### config.mk
export PLATFORM = ihp-sg13g2
export DESIGN_NAME = id_ex_reg
export DESIGN_NICKNAME = d
export VERILOG_FILES = /design/src/rtl/pipeline_pkg.sv /design/src/rtl/id_ex_bypass.sv /design/src/rtl/id_ex_reg.sv
export SDC_FILE = /design/constraint.sdc
export NUM_CORES = 1
export LEC_CHECK = 0
export BUFFER_PORTS_ARGS = -buffer_cell sg13g2_buf_4
export CAP_MARGIN = 20
export CORE_ASPECT_RATIO = 1.25
export CORE_UTILIZATION = 53
export DETAILED_ROUTE_END_ITERATION = 8
export GPL_TIMING_DRIVEN = 0
export PLACE_DENSITY = 0.87
export SYNTH_ARGS = -nofsm -noshare
export SYNTH_HDL_FRONTEND = slang
export SYNTH_SLANG_ARGS = --single-unit
### constraint.sdc
create_clock -name clk -period 6.9 [get_ports clk]
set_clock_uncertainty 0.15 [all_clocks]
set_input_delay 0.69 -clock clk [delete_from_list [all_inputs] [get_ports clk]]
set_output_delay 0.69 -clock clk [all_outputs]
set_load 0.05 [all_outputs]
### src/rtl/pipeline_pkg.sv
// Shared pipeline definitions: ALUOp encodings, writeback/destination selects,
// datapath width defaults and the bubble values used by the pipeline registers.
package pipeline_pkg;

  localparam int DATA_W_DEF = 32;
  localparam int REG_AW_DEF = 5;

  localparam logic [2:0] OP_ADD   = 3'b000;
  localparam logic [2:0] OP_SUB   = 3'b001;
  localparam logic [2:0] OP_FUNCT = 3'b010;
  localparam logic [2:0] OP_OR    = 3'b011;
  localparam logic [2:0] OP_AND   = 3'b100;
  localparam logic [2:0] OP_SLT   = 3'b101;
  localparam int         OP_UNSIGNED = 3;

  typedef enum logic [1:0] {
    REG_DST_RT  = 2'b00,
    REG_DST_RD  = 2'b01,
    REG_DST_R31 = 2'b10
  } reg_dst_e;

  typedef enum logic [1:0] {
    MEM_TO_REG_ALU = 2'b00,
    MEM_TO_REG_MEM = 2'b01,
    MEM_TO_REG_PC4 = 2'b10
  } mem_to_reg_e;

  // A bubble is all-zero: signed add with every enable off has no architectural effect.
  localparam logic [3:0] BUBBLE_ALU_OP     = {1'b0, OP_ADD};
  localparam logic [1:0] BUBBLE_REG_DST    = REG_DST_RT;
  localparam logic [1:0] BUBBLE_MEM_TO_REG = MEM_TO_REG_ALU;
  localparam logic       BUBBLE_VALID      = 1'b0;
  localparam logic       BUBBLE_ENABLE     = 1'b0;

endpackage

### src/rtl/id_ex_bypass.sv
// Writeback bypass for one operand: substitutes the WB data when WB is writing
// the same nonzero register address.
module id_ex_bypass #(
  parameter int DATA_W = 32,
  parameter int REG_AW = 5
) (
  input  logic [REG_AW-1:0] addr_i,
  input  logic [DATA_W-1:0] data_i,
  input  logic              wb_reg_write_i,
  input  logic [REG_AW-1:0] wb_write_addr_i,
  input  logic [DATA_W-1:0] wb_write_data_i,
  output logic [DATA_W-1:0] data_o
);

  logic hit;

  // $zero is hardwired, so a WB to address 0 must never leak into an operand.
  assign hit    = wb_reg_write_i && (wb_write_addr_i != '0) && (wb_write_addr_i == addr_i);
  assign data_o = hit ? wb_write_data_i : data_i;

endmodule

### src/rtl/id_ex_reg.sv
// ID/EX pipeline register with stall (hold), flush (bubble) and a writeback
// bypass that also refreshes held operands during a stall.
module id_ex_reg
  import pipeline_pkg::*;
#(
  parameter int DATA_W = DATA_W_DEF,
  parameter int REG_AW = REG_AW_DEF
) (
  input  logic              clk,
  input  logic              reset,
  input  logic              stall,
  input  logic              flush,
  input  logic              id_valid,
  input  logic [DATA_W-1:0] id_pc_plus4,
  input  logic [3:0]        id_alu_op,
  input  logic [5:0]        id_funct,
  input  logic [4:0]        id_shamt,
  input  logic [DATA_W-1:0] id_rs_data,
  input  logic [DATA_W-1:0] id_rt_data,
  input  logic [DATA_W-1:0] id_imm_ext,
  input  logic [REG_AW-1:0] id_rs,
  input  logic [REG_AW-1:0] id_rt,
  input  logic [REG_AW-1:0] id_rd,
  input  logic              id_alu_src1,
  input  logic              id_alu_src2,
  input  logic [1:0]        id_reg_dst,
  input  logic              id_mem_read,
  input  logic              id_mem_write,
  input  logic              id_reg_write,
  input  logic [1:0]        id_mem_to_reg,
  input  logic              wb_reg_write,
  input  logic [REG_AW-1:0] wb_write_addr,
  input  logic [DATA_W-1:0] wb_write_data,
  output logic              ex_valid,
  output logic [DATA_W-1:0] ex_pc_plus4,
  output logic [3:0]        ex_alu_op,
  output logic [5:0]        ex_funct,
  output logic [4:0]        ex_shamt,
  output logic [DATA_W-1:0] ex_rs_data,
  output logic [DATA_W-1:0] ex_rt_data,
  output logic [DATA_W-1:0] ex_imm_ext,
  output logic [REG_AW-1:0] ex_rs,
  output logic [REG_AW-1:0] ex_rt,
  output logic [REG_AW-1:0] ex_rd,
  output logic              ex_alu_src1,
  output logic              ex_alu_src2,
  output logic [1:0]        ex_reg_dst,
  output logic              ex_mem_read,
  output logic              ex_mem_write,
  output logic              ex_reg_write,
  output logic [1:0]        ex_mem_to_reg
);

  logic              valid_q, valid_d;
  logic [DATA_W-1:0] pc_plus4_q, pc_plus4_d;
  logic [3:0]        alu_op_q, alu_op_d;
  logic [5:0]        funct_q, funct_d;
  logic [4:0]        shamt_q, shamt_d;
  logic [DATA_W-1:0] rs_data_q, rs_data_d;
  logic [DATA_W-1:0] rt_data_q, rt_data_d;
  logic [DATA_W-1:0] imm_ext_q, imm_ext_d;
  logic [REG_AW-1:0] rs_q, rs_d;
  logic [REG_AW-1:0] rt_q, rt_d;
  logic [REG_AW-1:0] rd_q, rd_d;
  logic              alu_src1_q, alu_src1_d;
  logic              alu_src2_q, alu_src2_d;
  logic [1:0]        reg_dst_q, reg_dst_d;
  logic              mem_read_q, mem_read_d;
  logic              mem_write_q, mem_write_d;
  logic              reg_write_q, reg_write_d;
  logic [1:0]        mem_to_reg_q, mem_to_reg_d;

  logic              holding;
  logic [REG_AW-1:0] rs_addr_sel, rt_addr_sel;
  logic [DATA_W-1:0] rs_data_sel, rt_data_sel;
  logic [DATA_W-1:0] rs_bypassed, rt_bypassed;

  // One bypass per operand serves both paths: incoming ID operands on a load,
  // the held EX operands while stalled.
  assign holding     = stall && !flush;
  assign rs_addr_sel = holding ? rs_q      : id_rs;
  assign rt_addr_sel = holding ? rt_q      : id_rt;
  assign rs_data_sel = holding ? rs_data_q : id_rs_data;
  assign rt_data_sel = holding ? rt_data_q : id_rt_data;

  id_ex_bypass #(.DATA_W(DATA_W), .REG_AW(REG_AW)) u_rs_bypass (
    .addr_i          (rs_addr_sel),
    .data_i          (rs_data_sel),
    .wb_reg_write_i  (wb_reg_write),
    .wb_write_addr_i (wb_write_addr),
    .wb_write_data_i (wb_write_data),
    .data_o          (rs_bypassed)
  );

  id_ex_bypass #(.DATA_W(DATA_W), .REG_AW(REG_AW)) u_rt_bypass (
    .addr_i          (rt_addr_sel),
    .data_i          (rt_data_sel),
    .wb_reg_write_i  (wb_reg_write),
    .wb_write_addr_i (wb_write_addr),
    .wb_write_data_i (wb_write_data),
    .data_o          (rt_bypassed)
  );

  always_comb begin
    valid_d      = valid_q;
    pc_plus4_d   = pc_plus4_q;
    alu_op_d     = alu_op_q;
    funct_d      = funct_q;
    shamt_d      = shamt_q;
    rs_data_d    = rs_data_q;
    rt_data_d    = rt_data_q;
    imm_ext_d    = imm_ext_q;
    rs_d         = rs_q;
    rt_d         = rt_q;
    rd_d         = rd_q;
    alu_src1_d   = alu_src1_q;
    alu_src2_d   = alu_src2_q;
    reg_dst_d    = reg_dst_q;
    mem_read_d   = mem_read_q;
    mem_write_d  = mem_write_q;
    reg_write_d  = reg_write_q;
    mem_to_reg_d = mem_to_reg_q;
    if (flush) begin
      valid_d      = BUBBLE_VALID;
      pc_plus4_d   = '0;
      alu_op_d     = BUBBLE_ALU_OP;
      funct_d      = '0;
      shamt_d      = '0;
      rs_data_d    = '0;
      rt_data_d    = '0;
      imm_ext_d    = '0;
      rs_d         = '0;
      rt_d         = '0;
      rd_d         = '0;
      alu_src1_d   = BUBBLE_ENABLE;
      alu_src2_d   = BUBBLE_ENABLE;
      reg_dst_d    = BUBBLE_REG_DST;
      mem_read_d   = BUBBLE_ENABLE;
      mem_write_d  = BUBBLE_ENABLE;
      reg_write_d  = BUBBLE_ENABLE;
      mem_to_reg_d = BUBBLE_MEM_TO_REG;
    end else if (!stall) begin
      valid_d      = id_valid;
      pc_plus4_d   = id_pc_plus4;
      alu_op_d     = id_alu_op;
      funct_d      = id_funct;
      shamt_d      = id_shamt;
      rs_data_d    = rs_bypassed;
      rt_data_d    = rt_bypassed;
      imm_ext_d    = id_imm_ext;
      rs_d         = id_rs;
      rt_d         = id_rt;
      rd_d         = id_rd;
      alu_src1_d   = id_alu_src1;
      alu_src2_d   = id_alu_src2;
      reg_dst_d    = id_reg_dst;
      mem_read_d   = id_mem_read;
      mem_write_d  = id_mem_write;
      reg_write_d  = id_reg_write;
      mem_to_reg_d = id_mem_to_reg;
    end else if (valid_q) begin
      rs_data_d = rs_bypassed;
      rt_data_d = rt_bypassed;
    end
  end

  always_ff @(posedge clk or posedge reset) begin
    if (reset) begin
      valid_q      <= BUBBLE_VALID;
      pc_plus4_q   <= '0;
      alu_op_q     <= BUBBLE_ALU_OP;
      funct_q      <= '0;
      shamt_q      <= '0;
      rs_data_q    <= '0;
      rt_data_q    <= '0;
      imm_ext_q    <= '0;
      rs_q         <= '0;
      rt_q         <= '0;
      rd_q         <= '0;
      alu_src1_q   <= BUBBLE_ENABLE;
      alu_src2_q   <= BUBBLE_ENABLE;
      reg_dst_q    <= BUBBLE_REG_DST;
      mem_read_q   <= BUBBLE_ENABLE;
      mem_write_q  <= BUBBLE_ENABLE;
      reg_write_q  <= BUBBLE_ENABLE;
      mem_to_reg_q <= BUBBLE_MEM_TO_REG;
    end else begin
      valid_q      <= valid_d;
      pc_plus4_q   <= pc_plus4_d;
      alu_op_q     <= alu_op_d;
      funct_q      <= funct_d;
      shamt_q      <= shamt_d;
      rs_data_q    <= rs_data_d;
      rt_data_q    <= rt_data_d;
      imm_ext_q    <= imm_ext_d;
      rs_q         <= rs_d;
      rt_q         <= rt_d;
      rd_q         <= rd_d;
      alu_src1_q   <= alu_src1_d;
      alu_src2_q   <= alu_src2_d;
      reg_dst_q    <= reg_dst_d;
      mem_read_q   <= mem_read_d;
      mem_write_q  <= mem_write_d;
      reg_write_q  <= reg_write_d;
      mem_to_reg_q <= mem_to_reg_d;
    end
  end

  assign ex_valid      = valid_q;
  assign ex_pc_plus4   = pc_plus4_q;
  assign ex_alu_op     = alu_op_q;
  assign ex_funct      = funct_q;
  assign ex_shamt      = shamt_q;
  assign ex_rs_data    = rs_data_q;
  assign ex_rt_data    = rt_data_q;
  assign ex_imm_ext    = imm_ext_q;
  assign ex_rs         = rs_q;
  assign ex_rt         = rt_q;
  assign ex_rd         = rd_q;
  assign ex_alu_src1   = alu_src1_q;
  assign ex_alu_src2   = alu_src2_q;
  assign ex_reg_dst    = reg_dst_q;
  assign ex_mem_read   = mem_read_q;
  assign ex_mem_write  = mem_write_q;
  assign ex_reg_write  = reg_write_q;
  assign ex_mem_to_reg = mem_to_reg_q;

endmodule

### ihp-sg13g2_excerpts/config.mk
# From ihp-sg13g2/config.mk (excerpt)
# The design's config.mk overrides what is set with ?=.
export DONT_USE_CELLS += \
sg13g2_lgcp_1 \
sg13g2_sighold \
sg13g2_slgcp_1 \
sg13g2_dfrbp_2
export CORE_MARGIN ?= 17.5
export PLACE_DENSITY ?= 0.65
export MIN_ROUTING_LAYER    ?= Metal2
export MAX_ROUTING_LAYER    ?= Metal5
### ihp-sg13g2_excerpts/tech.lef
# From ihp-sg13g2/lef/sg13g2_tech.lef (excerpt)
LAYER Metal2
  TYPE ROUTING ;
  DIRECTION VERTICAL ;
  PITCH 0.48 ;
  WIDTH 0.20 ;
END Metal2
LAYER Metal3
  TYPE ROUTING ;
  DIRECTION HORIZONTAL ;
  PITCH 0.42 ;
  WIDTH 0.20 ;
END Metal3
LAYER Metal4
  TYPE ROUTING ;
  DIRECTION VERTICAL ;
  PITCH 0.48 ;
  WIDTH 0.20 ;
END Metal4
LAYER Metal5
  TYPE ROUTING ;
  DIRECTION HORIZONTAL ;
  PITCH 0.42 ;
  WIDTH 0.20 ;
END Metal5
# From ihp-sg13g2/lef/sg13g2_stdcell.lef (excerpt)
SITE CoreSite
  CLASS CORE ;
  SIZE 0.48 BY 3.78 ;
END CoreSite
### ihp-sg13g2_excerpts/setRC.tcl
# From ihp-sg13g2/setRC.tcl (excerpt)
# Resistance in kohm and capacitance in pF, per um of wire. Final timing uses extracted values instead.
set_layer_rc -layer Metal2 -resistance 2.53519E-03 -capacitance 1.69121E-04
set_layer_rc -layer Metal3 -resistance 1.54329E-03 -capacitance 1.82832E-04
set_layer_rc -layer Metal4 -resistance 6.31424E-04 -capacitance 1.66454E-04
set_layer_rc -layer Metal5 -resistance 6.84051E-04 -capacitance 8.57431E-05
set_wire_rc -signal -resistance 2.07259E-03 -capacitance 1.73072E-04
set_wire_rc -clock -resistance 2.48603E-03 -capacitance 1.44812E-04
### ihp-sg13g2_excerpts/cells.lib
/* Parts of the Liberty data used for synthesis and timing (excerpt, values as in the source).
   Cells: for some kinds of gate, the type with the most instances after synthesis of run 1. It also
   covers part of the worst setup path after layout of run 1. Some of that path's arcs have their
   delay table, in full. Where several tables fit an arc's edges, the slowest sets its delay; tables
   that set no delay on this path are left out. Everything else is left out. */
/* ihp-sg13g2/lib/sg13g2_stdcell_typ_1p20V_25C.lib */
library (sg13g2_stdcell_typ_1p20V_25C) {
  delay_model : table_lookup;
  capacitive_load_unit (1,pf);
  leakage_power_unit : "1pW";
  time_unit : "1ns";
  voltage_unit : "1V";
  nom_temperature : 25;
  nom_voltage : 1.2;
  operating_conditions (sg13g2_stdcell_typ_1p20V_25C) {
    process : 1;
    temperature : 25;
    voltage : 1.2;
  }
  lu_table_template (TIMING_DELAY_7x7ds1) {
    variable_1 : input_net_transition;
    variable_2 : total_output_net_capacitance;
  }
  cell (sg13g2_a21oi_1) {
    area : 9.072;
    cell_leakage_power : 114.477;
    pin (Y) {
      direction : "output";
      function : "!((A1*A2)+B1)";
      max_capacitance : 0.3;
    }
    pin (A1) {
      direction : "input";
      capacitance : 0.00301392;
    }
    pin (A2) {
      direction : "input";
      capacitance : 0.00304949;
    }
    pin (B1) {
      direction : "input";
      capacitance : 0.00287829;
    }
  }
  cell (sg13g2_and2_1) {
    area : 9.072;
    cell_leakage_power : 137.61;
    pin (X) {
      direction : "output";
      function : "(A*B)";
      max_capacitance : 0.3;
    }
    pin (A) {
      direction : "input";
      capacitance : 0.00254256;
    }
    pin (B) {
      direction : "input";
      capacitance : 0.00253612;
    }
  }
  cell (sg13g2_and4_1) {
    area : 14.5152;
    pin (X) {
      direction : "output";
      function : "(A*B*C*D)";
      max_capacitance : 0.3;
      timing () {
        related_pin : "A";
        timing_sense : positive_unate;
        timing_type : combinational;
        cell_rise (TIMING_DELAY_7x7ds1) {
          index_1 ("0.0186, 0.0966, 0.174, 0.3294, 0.6408, 1.263, 2.5074");
          index_2 ("0.001, 0.0234, 0.039, 0.0648, 0.108, 0.18, 0.3");
          values ( \
            "0.113783, 0.19665, 0.242218, 0.314731, 0.434768, 0.634549, 0.966897", \
            "0.14386, 0.227413, 0.2729, 0.345443, 0.465448, 0.665044, 0.997441", \
            "0.168425, 0.252895, 0.298685, 0.371451, 0.491633, 0.691146, 1.02355", \
            "0.205512, 0.291996, 0.338017, 0.410977, 0.531537, 0.730977, 1.06367", \
            "0.258575, 0.351427, 0.397371, 0.469836, 0.589715, 0.788515, 1.12142", \
            "0.332953, 0.439785, 0.486001, 0.559043, 0.678693, 0.87797, 1.20978", \
            "0.438103, 0.566954, 0.618976, 0.693217, 0.813993, 1.01386, 1.3455" \
          );
        }
      }
    }
    pin (A) {
      direction : "input";
      capacitance : 0.00236977;
    }
    pin (B) {
      direction : "input";
      capacitance : 0.00249579;
    }
    pin (C) {
      direction : "input";
      capacitance : 0.00249119;
    }
    pin (D) {
      direction : "input";
      capacitance : 0.00249915;
    }
  }
  cell (sg13g2_buf_2) {
    area : 9.072;
    pin (X) {
      direction : "output";
      function : "A";
      max_capacitance : 0.6;
      timing () {
        related_pin : "A";
        timing_sense : positive_unate;
        timing_type : combinational;
        cell_rise (TIMING_DELAY_7x7ds1) {
          index_1 ("0.0186, 0.0966, 0.174, 0.3294, 0.6408, 1.263, 2.5074");
          index_2 ("0.001, 0.0468, 0.078, 0.1296, 0.216, 0.36, 0.6");
          values ( \
            "0.0560683, 0.126202, 0.169967, 0.241918, 0.362315, 0.562233, 0.895548", \
            "0.0935084, 0.164723, 0.20844, 0.280341, 0.400506, 0.601202, 0.934418", \
            "0.117733, 0.190429, 0.234213, 0.306203, 0.42641, 0.626761, 0.960431", \
            "0.152792, 0.229717, 0.272788, 0.344359, 0.46425, 0.664215, 0.997503", \
            "0.200937, 0.287749, 0.330368, 0.401223, 0.520785, 0.719891, 1.05289", \
            "0.26609, 0.368462, 0.411913, 0.48229, 0.601108, 0.800279, 1.13212", \
            "0.354724, 0.48041, 0.528316, 0.600564, 0.719995, 0.917843, 1.24889" \
          );
        }
      }
    }
    pin (A) {
      direction : "input";
      capacitance : 0.00261926;
    }
  }
  cell (sg13g2_dfrbpq_1) {
    area : 48.9888;
    cell_leakage_power : 510.516;
    pin (Q) {
      direction : "output";
      function : "IQ";
      max_capacitance : 0.3;
    }
    pin (CLK) {
      direction : "input";
      capacitance : 0.00276968;
    }
    pin (D) {
      direction : "input";
      capacitance : 0.00141962;
    }
    pin (RESET_B) {
      direction : "input";
      capacitance : 0.00508666;
    }
    ff (IQ,IQN) {
      clear : "RESET_B'";
      clocked_on : "CLK";
      next_state : "D";
    }
  }
  cell (sg13g2_mux2_1) {
    area : 18.144;
    cell_leakage_power : 246.339;
    pin (X) {
      direction : "output";
      function : "(!S*A0)+(S*A1)";
      max_capacitance : 0.3;
    }
    pin (A0) {
      direction : "input";
      capacitance : 0.00278055;
    }
    pin (A1) {
      direction : "input";
      capacitance : 0.00288461;
    }
    pin (S) {
      direction : "input";
      capacitance : 0.00505031;
    }
  }
  cell (sg13g2_nand2b_1) {
    area : 9.072;
    cell_leakage_power : 128.618;
    pin (Y) {
      direction : "output";
      function : "!(!A_N*B)";
      max_capacitance : 0.3;
    }
    pin (A_N) {
      direction : "input";
      capacitance : 0.00224218;
    }
    pin (B) {
      direction : "input";
      capacitance : 0.00302537;
    }
  }
  cell (sg13g2_xnor2_1) {
    area : 14.5152;
    pin (Y) {
      direction : "output";
      function : "!(A^B)";
      max_capacitance : 0.3;
      timing () {
        related_pin : "B";
        timing_sense : positive_unate;
        timing_type : combinational;
        when : "A";
        cell_fall (TIMING_DELAY_7x7ds1) {
          index_1 ("0.0186, 0.0966, 0.174, 0.3294, 0.6408, 1.263, 2.5074");
          index_2 ("0.001, 0.0234, 0.039, 0.0648, 0.108, 0.18, 0.3");
          values ( \
            "0.0719399, 0.16319, 0.226812, 0.332832, 0.510714, 0.807499, 1.30246", \
            "0.103958, 0.197621, 0.261463, 0.36738, 0.544958, 0.841922, 1.3369", \
            "0.124748, 0.219568, 0.283388, 0.389361, 0.566959, 0.863857, 1.35867", \
            "0.154555, 0.252014, 0.315671, 0.421833, 0.598694, 0.895938, 1.39053", \
            "0.19492, 0.296388, 0.360298, 0.466335, 0.643191, 0.939194, 1.43381", \
            "0.244924, 0.354675, 0.419307, 0.524735, 0.701758, 0.997893, 1.49123", \
            "0.304219, 0.432399, 0.497355, 0.60497, 0.782212, 1.07803, 1.5721" \
          );
        }
      }
    }
    pin (A) {
      direction : "input";
      capacitance : 0.00562179;
    }
    pin (B) {
      direction : "input";
      capacitance : 0.00508831;
    }
  }
}
* Cells and area after synthesis of run 1, for the excerpt's cell types *
cells by type
  cell              count  area of all instances (sq um)
  dfrbpq_1          168    8230.1
  nand2b_1          117    1061.4
  a21oi_1           109    988.8
  mux2_1            72     1306.4
  and2_1            64     580.6
  buf_2             4      36.3
  and4_1            3      43.5
  xnor2_1           2      29.0
  other types (16)  259    2436.7
  total             798    14712.9

* Slew, load and delay along the final worst setup path of run 1 *
Loads are pin plus wire capacitance. Wire resistance can move a delay away from a plain table lookup.

start of the path
  path kind = input to register
  input arrival = 0.6900 ns

arc by arc
  cell      timing arc  transitions  wire delay to the input (ns)  input transition (ns)  fanout  load capacitance (pF)  arc delay (ns)
  buf_8     A->X        rise->rise   0.0002                        0.0003                 2       0.0145                 0.0522
  buf_1     A->X        rise->rise   0.0002                        0.0197                 8       0.0531                 0.1983
  nand2b_1  A_N->Y      rise->rise   0.0008                        0.2206                 2       0.0109                 0.1452
  buf_4     A->X        rise->rise   0.0001                        0.0595                 3       0.0195                 0.1079
  buf_1     A->X        rise->rise   0.0003                        0.0371                 8       0.0523                 0.2032
  mux2_1    S->X        rise->fall   0.0015                        0.2176                 1       0.0079                 0.2220
  xnor2_1   B->Y        fall->fall   0.0001                        0.0475                 1       0.0065                 0.1065
  nor4_2    C->Y        fall->rise   0.0001                        0.0588                 2       0.0129                 0.1754
  and4_1    A->X        rise->rise   0.0001                        0.1653                 1       0.0046                 0.1790
  buf_2     A->X        rise->rise   0.0000                        0.0464                 5       0.0533                 0.1483
  buf_8     A->X        rise->rise   0.0013                        0.1152                 3       0.0301                 0.1110
  buf_1     A->X        rise->rise   0.0002                        0.0319                 8       0.0688                 0.2469
  mux2_1    S->X        rise->fall   0.0011                        0.2839                 1       0.0085                 0.2368
  a21o_1    A2->X       fall->fall   0.0001                        0.0490                 1       0.0055                 0.1257

end of the path
  arrival time = 2.9547 ns
  data required time = 7.0014 ns
  slack = 4.0468 ns

==> reports/results.tsv, run 1 <==
metric	value	unit
status	complete, but fails checks	
failing checks	max-fanout violations	
top post-synthesis cells by area	dfrbpq_1 (56%), mux2_1 (8.9%), nand2b_1 (7.2%), a21oi_1 (6.7%), a21o_1 (5.5%)	
Pwr Density	126	mW/mm^2
Crit Path Max Fanout	8	
final number of hold-violating endpoints	0	
Pins Over Slew Limit	0	
Clock Latency Late Sink	0.37	ns
Yosys top cell by area	dfrbpq_1	
post-route cell area	0.0223	mm^2
Detailed Place HPWL	36.1	mm
DIE AREA	0.0407	mm^2
IO buf count	374	
synthesized flop and latch total	168	
CTS tree	done	
HP Class	reg -> reg	
f_max	350	MHz
DRC	0	
global route total overflow	0	
CTS Hold Buffers Added	0	
Total GRT Usage	14.5	%
syn nets	1008	
Root Buffer Master	buf_8	
final setup TNS	0	ns
Worst-path clk slew	0.03	ns
via count	7645	
crit path DAT	2.95	ns
first-pass GRT wire length	64.7	mm
nature of the critical path startpoint	input pin	
Mapped Cells	798	
part of the cycle the worst path needs	41.4	%
Core ar.	0.0269	mm^2
dpl cells	1256	
Avg Inst Size Synth	18.4	um^2
Ant. Diodes	0	
min cycle time layout	2.85	ns
area delta synth->final	51.6	%
Via density	5.82	
Synth top area share	55.9	%
max-cap violations	0	
max-fanout violation count	1	
CP delay by family, top	buffers and inverters	
register area share after synthesis	55.9	%
synthesized area	0.0147	mm^2
CP max stage delay	0.25	ns
largest net degree at the start of global routing	17	
Well Taps	0	
RSZ-0062 raised after global routing	no	
die height	221	um
setup ws final	4.05	ns
gpl congestion	0.616	
Final Power	2.82	mW
drt wl/cell	34.0	um
WS Path Type	in -> reg	
number of DRC markers in iteration 0	413	
DP Worst Slack	3.68	ns
IO Pins	378	
Die Width	184	um
initial core utilization	54.7	%
CTS Buf Count	49	
filler instances	960	
CP Capture Type	flop	
fin cells	1313	
Slew @ Worst Pin	0.284	ns
slowest CP cell	buf_1	
WP buf/inv	7	
Rel. slew slack	88.7	%
Unique masters post-synth	24	
Final ANT Viol Nets	0	
share of cells above drive strength 1	33.7	%
htree depth	5	
initial antenna violation count	0	
DP Area	0.0208	mm^2
Pleak	522	nW
commonest non-fill, non-tap cell in the layout	buf_4	
peak supply drop	0.00215	V
post-CTS setup buffers	0	
commonest non-fill, non-tap cells in the layout	buf_4 (375), dfrbpq_1 (168), buf_1 (130)	
number of global-route vias before repair	8027	
total wire length	44.7	mm
Ys Warns	1	
Crit path top cell by count	buf_1	
cts repair resizes	0	
WHS	0.145	ns
TritonCTS Sinks	168	
Pre-antenna DRT Iters	4	
layout net count	1517	
critical path, cell by cell	buf_8, buf_1, nand2b_1, buf_4, buf_1, mux2_1, xnor2_1, nor4_2, and4_1, buf_2, buf_8, buf_1, mux2_1, a21o_1	
# rows	48	
Final setup violation count	0	
CTS max path bufs	3	
worst path required time	7.00	ns
Post-Route Utilization	82.9	%
## final timing paths
check | from | to | slack (ns) | depth (start not counted)
min in group asynchronous | reset | ex_rt_data[28]$_DFFE_PP0P_ | 0.59 | 3
min reg2reg | ex_rd[3]$_DFFE_PP0P_ | ex_rd[3]$_DFFE_PP0P_ | 0.14 | 2
max in group asynchronous | reset | ex_pc_plus4[25]$_DFFE_PP0P_ | 5.23 | 6
min | ex_rd[3]$_DFFE_PP0P_ | ex_rd[3]$_DFFE_PP0P_ | 0.14 | 2
max | flush | ex_rs_data[9]$_DFFE_PP0P_ | 4.05 | 14
max reg2reg | ex_rs[3]$_DFFE_PP0P_ | ex_rs_data[9]$_DFFE_PP0P_ | 4.95 | 10
## metal layers
metal   routed length [um]  up-vias  track usage (%)
Metal5                   0        -                0
Metal4                1220        0            0.132
Metal3               21200      162             23.7
Metal2               22300     3648             35.5
Metal1                   -     3835                -
## synth_stat cells
library cell,instances
nand3_1,4
a21oi_2,2
a221oi_1,3
buf_2,4
nand2b_1,117
or4_1,1
dfrbpq_1,168
mux2_1,72
nor2b_1,2
o21ai_1,2
nand2_1,108
xnor2_1,2
buf_1,46
nor4_2,1
buf_4,1
a22oi_1,2
nor2b_2,1
a21o_1,64
nor2_2,2
and2_1,64
a21oi_1,109
buf_8,8
and4_1,3
inv_1,12
## cell families (layout without fill, tap and decap cells)
| logic type | count (synthesis) | after routing | synth area share, % |
|---|---|---|---|
| compound gates | 182 | 182 | 13.0 |
| xor+xnor | 2 | 2 | 0.197 |
| buf+inv | 71 | 586 | 4.34 |
| flops | 168 | 168 | 55.9 |
| mux | 72 | 72 | 8.88 |
| simple gates | 303 | 303 | 17.6 |
## worst register-to-register path, stage by stage, from the launching register on
cell and delay, ns:
dfrbpq_1 0.21, inv_1 0.04, a22oi_1 0.08, a21oi_1 0.09, nor4_2 0.20, and4_1 0.18
buf_2 0.15, buf_8 0.11, buf_1 0.25, mux2_1 0.24, a21o_1 0.13
## where the power goes
part	internal, mW	switching, mW
Clock	0.691	0.331
Combinational	0.177	0.212
Sequential	1.39	0.0229
## cell type report
cell class                      count  area, um^2  area share [%]
Buffer                             59         573            2.57
Clock buffer                       49        1500            6.75
Multi-Input combinational cell    559        5840            26.2
Inverter                           12        65.3           0.293
Timing Repair Buffer              458        6040            27.1
Clock inverter                      8        43.5           0.195
Sequential cell                   168        8230            36.9
Power figures use the tool's default switching activity.
==> run 2, diff against run 1 <==
CORE_UTILIZATION = 49   (was 53)
PLACE_DENSITY = 0.82   (was 0.87)
clock period = 2.99 ns   (was 6.9 ns; I/O delays follow)
==> reports/results.tsv, run 2 (same netlist as run 1, synthesis figures left out) <==
metric	value	unit	change
commonest non-fill, non-tap cells in the layout	buf_4 (375), dfrbpq_1 (168), buf_1 (131)		
Via density	6.13		+5.3%
post-route cell area	0.0240	mm^2	+7.8%
final setup TNS	0	ns	unchanged
Die Width	190	um	+3.2%
global route hottest layer	Metal2		
Detailed Place HPWL	35.5	mm	-1.7%
Well Taps	0		unchanged
IO buf count	374		unchanged
peak supply drop	0.00321	V	+49%
via count	8705		+14%
WS Path Type	in -> reg		
# rows	50		+4.2%
initial antenna violation count	0		unchanged
Clock Latency Late Sink	0.37	ns	about the same
DRC	0		unchanged
min cycle time layout	2.46	ns	
CTS max path bufs	3		unchanged
Pre-antenna DRT Iters	5		+1
nature of the critical path startpoint	input pin		
max-fanout violation count	1		unchanged
CTS tree	done		
number of DRC markers in iteration 0	579		+40%
Slew @ Worst Pin	0.276	ns	-0.00783 ns
IO Pins	378		unchanged
r2r setup slk	1.02	ns	-3.93 ns
Core ar.	0.0292	mm^2	+8.5%
Pleak	613	nW	+17%
grt Metal4 use	1.01	%	+0.88 points
largest net degree at the start of global routing	17		unchanged
f_max	406	MHz	
number of global-route vias before repair	8989		+12%
CP Capture Type	flop		
DP Area	0.0208	mm^2	about the same
Pins Over Slew Limit	0		unchanged
Pwr Density	277	mW/mm^2	+120%
routing usage on Metal2	39.5	%	+4.0 points
DIE AREA	0.0435	mm^2	+6.7%
Metal2 wire length	25.2	mm	+13%
Metal3 Usage GRT	24.4	%	+0.65 points
max-cap violations	0		unchanged
Post-Route Utilization	82.3	%	-0.57 points
total wire length	51.7	mm	+16%
htree depth	5		unchanged
Final setup violation count	0		unchanged
Worst-path clk slew	0.03	ns	about the same
commonest non-fill, non-tap cell in the layout	buf_4		
Final ANT Viol Nets	0		unchanged
drt wl/cell	36.4	um	+6.9%
Rel. slew slack	89.0	%	+0.31 points
CTS Buf Count	49		unchanged
HP Class	in -> reg		
Total GRT Usage	15.8	%	+1.2 points
Ant. Diodes	0		unchanged
RSZ-0062 raised after global routing	no		
crit path DAT	2.56	ns	-0.39 ns
cts repair resizes	0		unchanged
TritonCTS Sinks	168		unchanged
die height	229	um	+3.4%
initial core utilization	50.4	%	-4.3 points
filler instances	948		-1.3%
part of the cycle the worst path needs	82.3	%	
worst path required time	3.09	ns	-3.91 ns
routed wl Metal3	23.5	mm	+11%
Root Buffer Master	buf_8		
Crit Path Max Fanout	8		unchanged
share of cells above drive strength 1	31.2	%	-2.5 points
status	complete, but fails checks		
final number of hold-violating endpoints	0		unchanged
global route total overflow	0		unchanged
gpl congestion	0.604		-1.9%
Metal4 routed wirelength	2.95	mm	+140%
area delta synth->final	63.4	%	
layout net count	1624		+7.1%
failing checks	max-fanout violations		
first-pass GRT wire length	75.2	mm	+16%
run 2: what timing repair did:
item,CTS,global route
endpoints found under the hold margin,104,0
hold buffers,106,0
setup buffers,0,0
setup endpoints to repair,0,0
run 2: metrics by stage:
| stage | power, mW | instances | setup WS (ns) | hold slack, ns |
|---|---|---|---|---|
| floorplan | 3.73 | 798 | 0.879 | 0.264 |
| global placement | 4.13 | 1172 | 0.197 | 0.134 |
| detailed placement | 4.16 | 1257 | 0.153 | 0.141 |
| CTS | 6.59 | 1420 | 0.540 | 0.0602 |
| global route | 6.80 | 1420 | 0.360 | 0.0581 |
| finish | 6.66 | 1420 | 0.528 | 0.0810 |
run 2: cell type report:
type	instances	area, um^2	area share (%)
flip-flops and latches	168	8230	34.2
repair buffers	565	7780	32.3
clock inverters	8	43.5	0.181
clock buffers	49	1500	6.26
multi-input cells	559	5840	24.3
inverters	12	67.1	0.279
plain buffers	59	573	2.39
run 2: worst max-delay path: stages:
cell and delay, ns:
buf_8 0.05, buf_1 0.22, nand2b_1 0.15, buf_4 0.11
buf_1 0.21, mux2_1 0.21, a221oi_1 0.16, and4_1 0.22
buf_8 0.10, a21oi_2 0.13, nor2_2 0.20, buf_8 0.13
buf_1 0.19, a21o_1 0.17
run 2: where the power goes:
part | switching (mW) | internal, mW
Clock | 0.790 | 1.60
Combinational | 0.530 | 0.483
Sequential | 0.0585 | 3.20
run 2: final timing paths:
kind	start	end	cells past startpoint
min in group asynchronous	reset	ex_rt[2]$_DFFE_PP0P_	3
max in group asynchronous	reset	ex_imm_ext[12]$_DFFE_PP0P_	6
setup reg to reg	ex_rt[3]$_DFFE_PP0P_	ex_rt_data[10]$_DFFE_PP0P_	10
hold / removal	id_rs_data[25]	ex_rs_data[25]$_DFFE_PP0P_	3
setup / recovery	flush	ex_rt_data[10]$_DFFE_PP0P_	14
hold reg to reg	ex_imm_ext[6]$_DFFE_PP0P_	ex_imm_ext[6]$_DFFE_PP0P_	2
run 2: per-layer routing:
layer	vias to the layer above	share of wire, %
Metal1	4046	-
Metal2	4260	49
Metal3	395	45
Metal4	4	5.7
Metal5	-	0.029
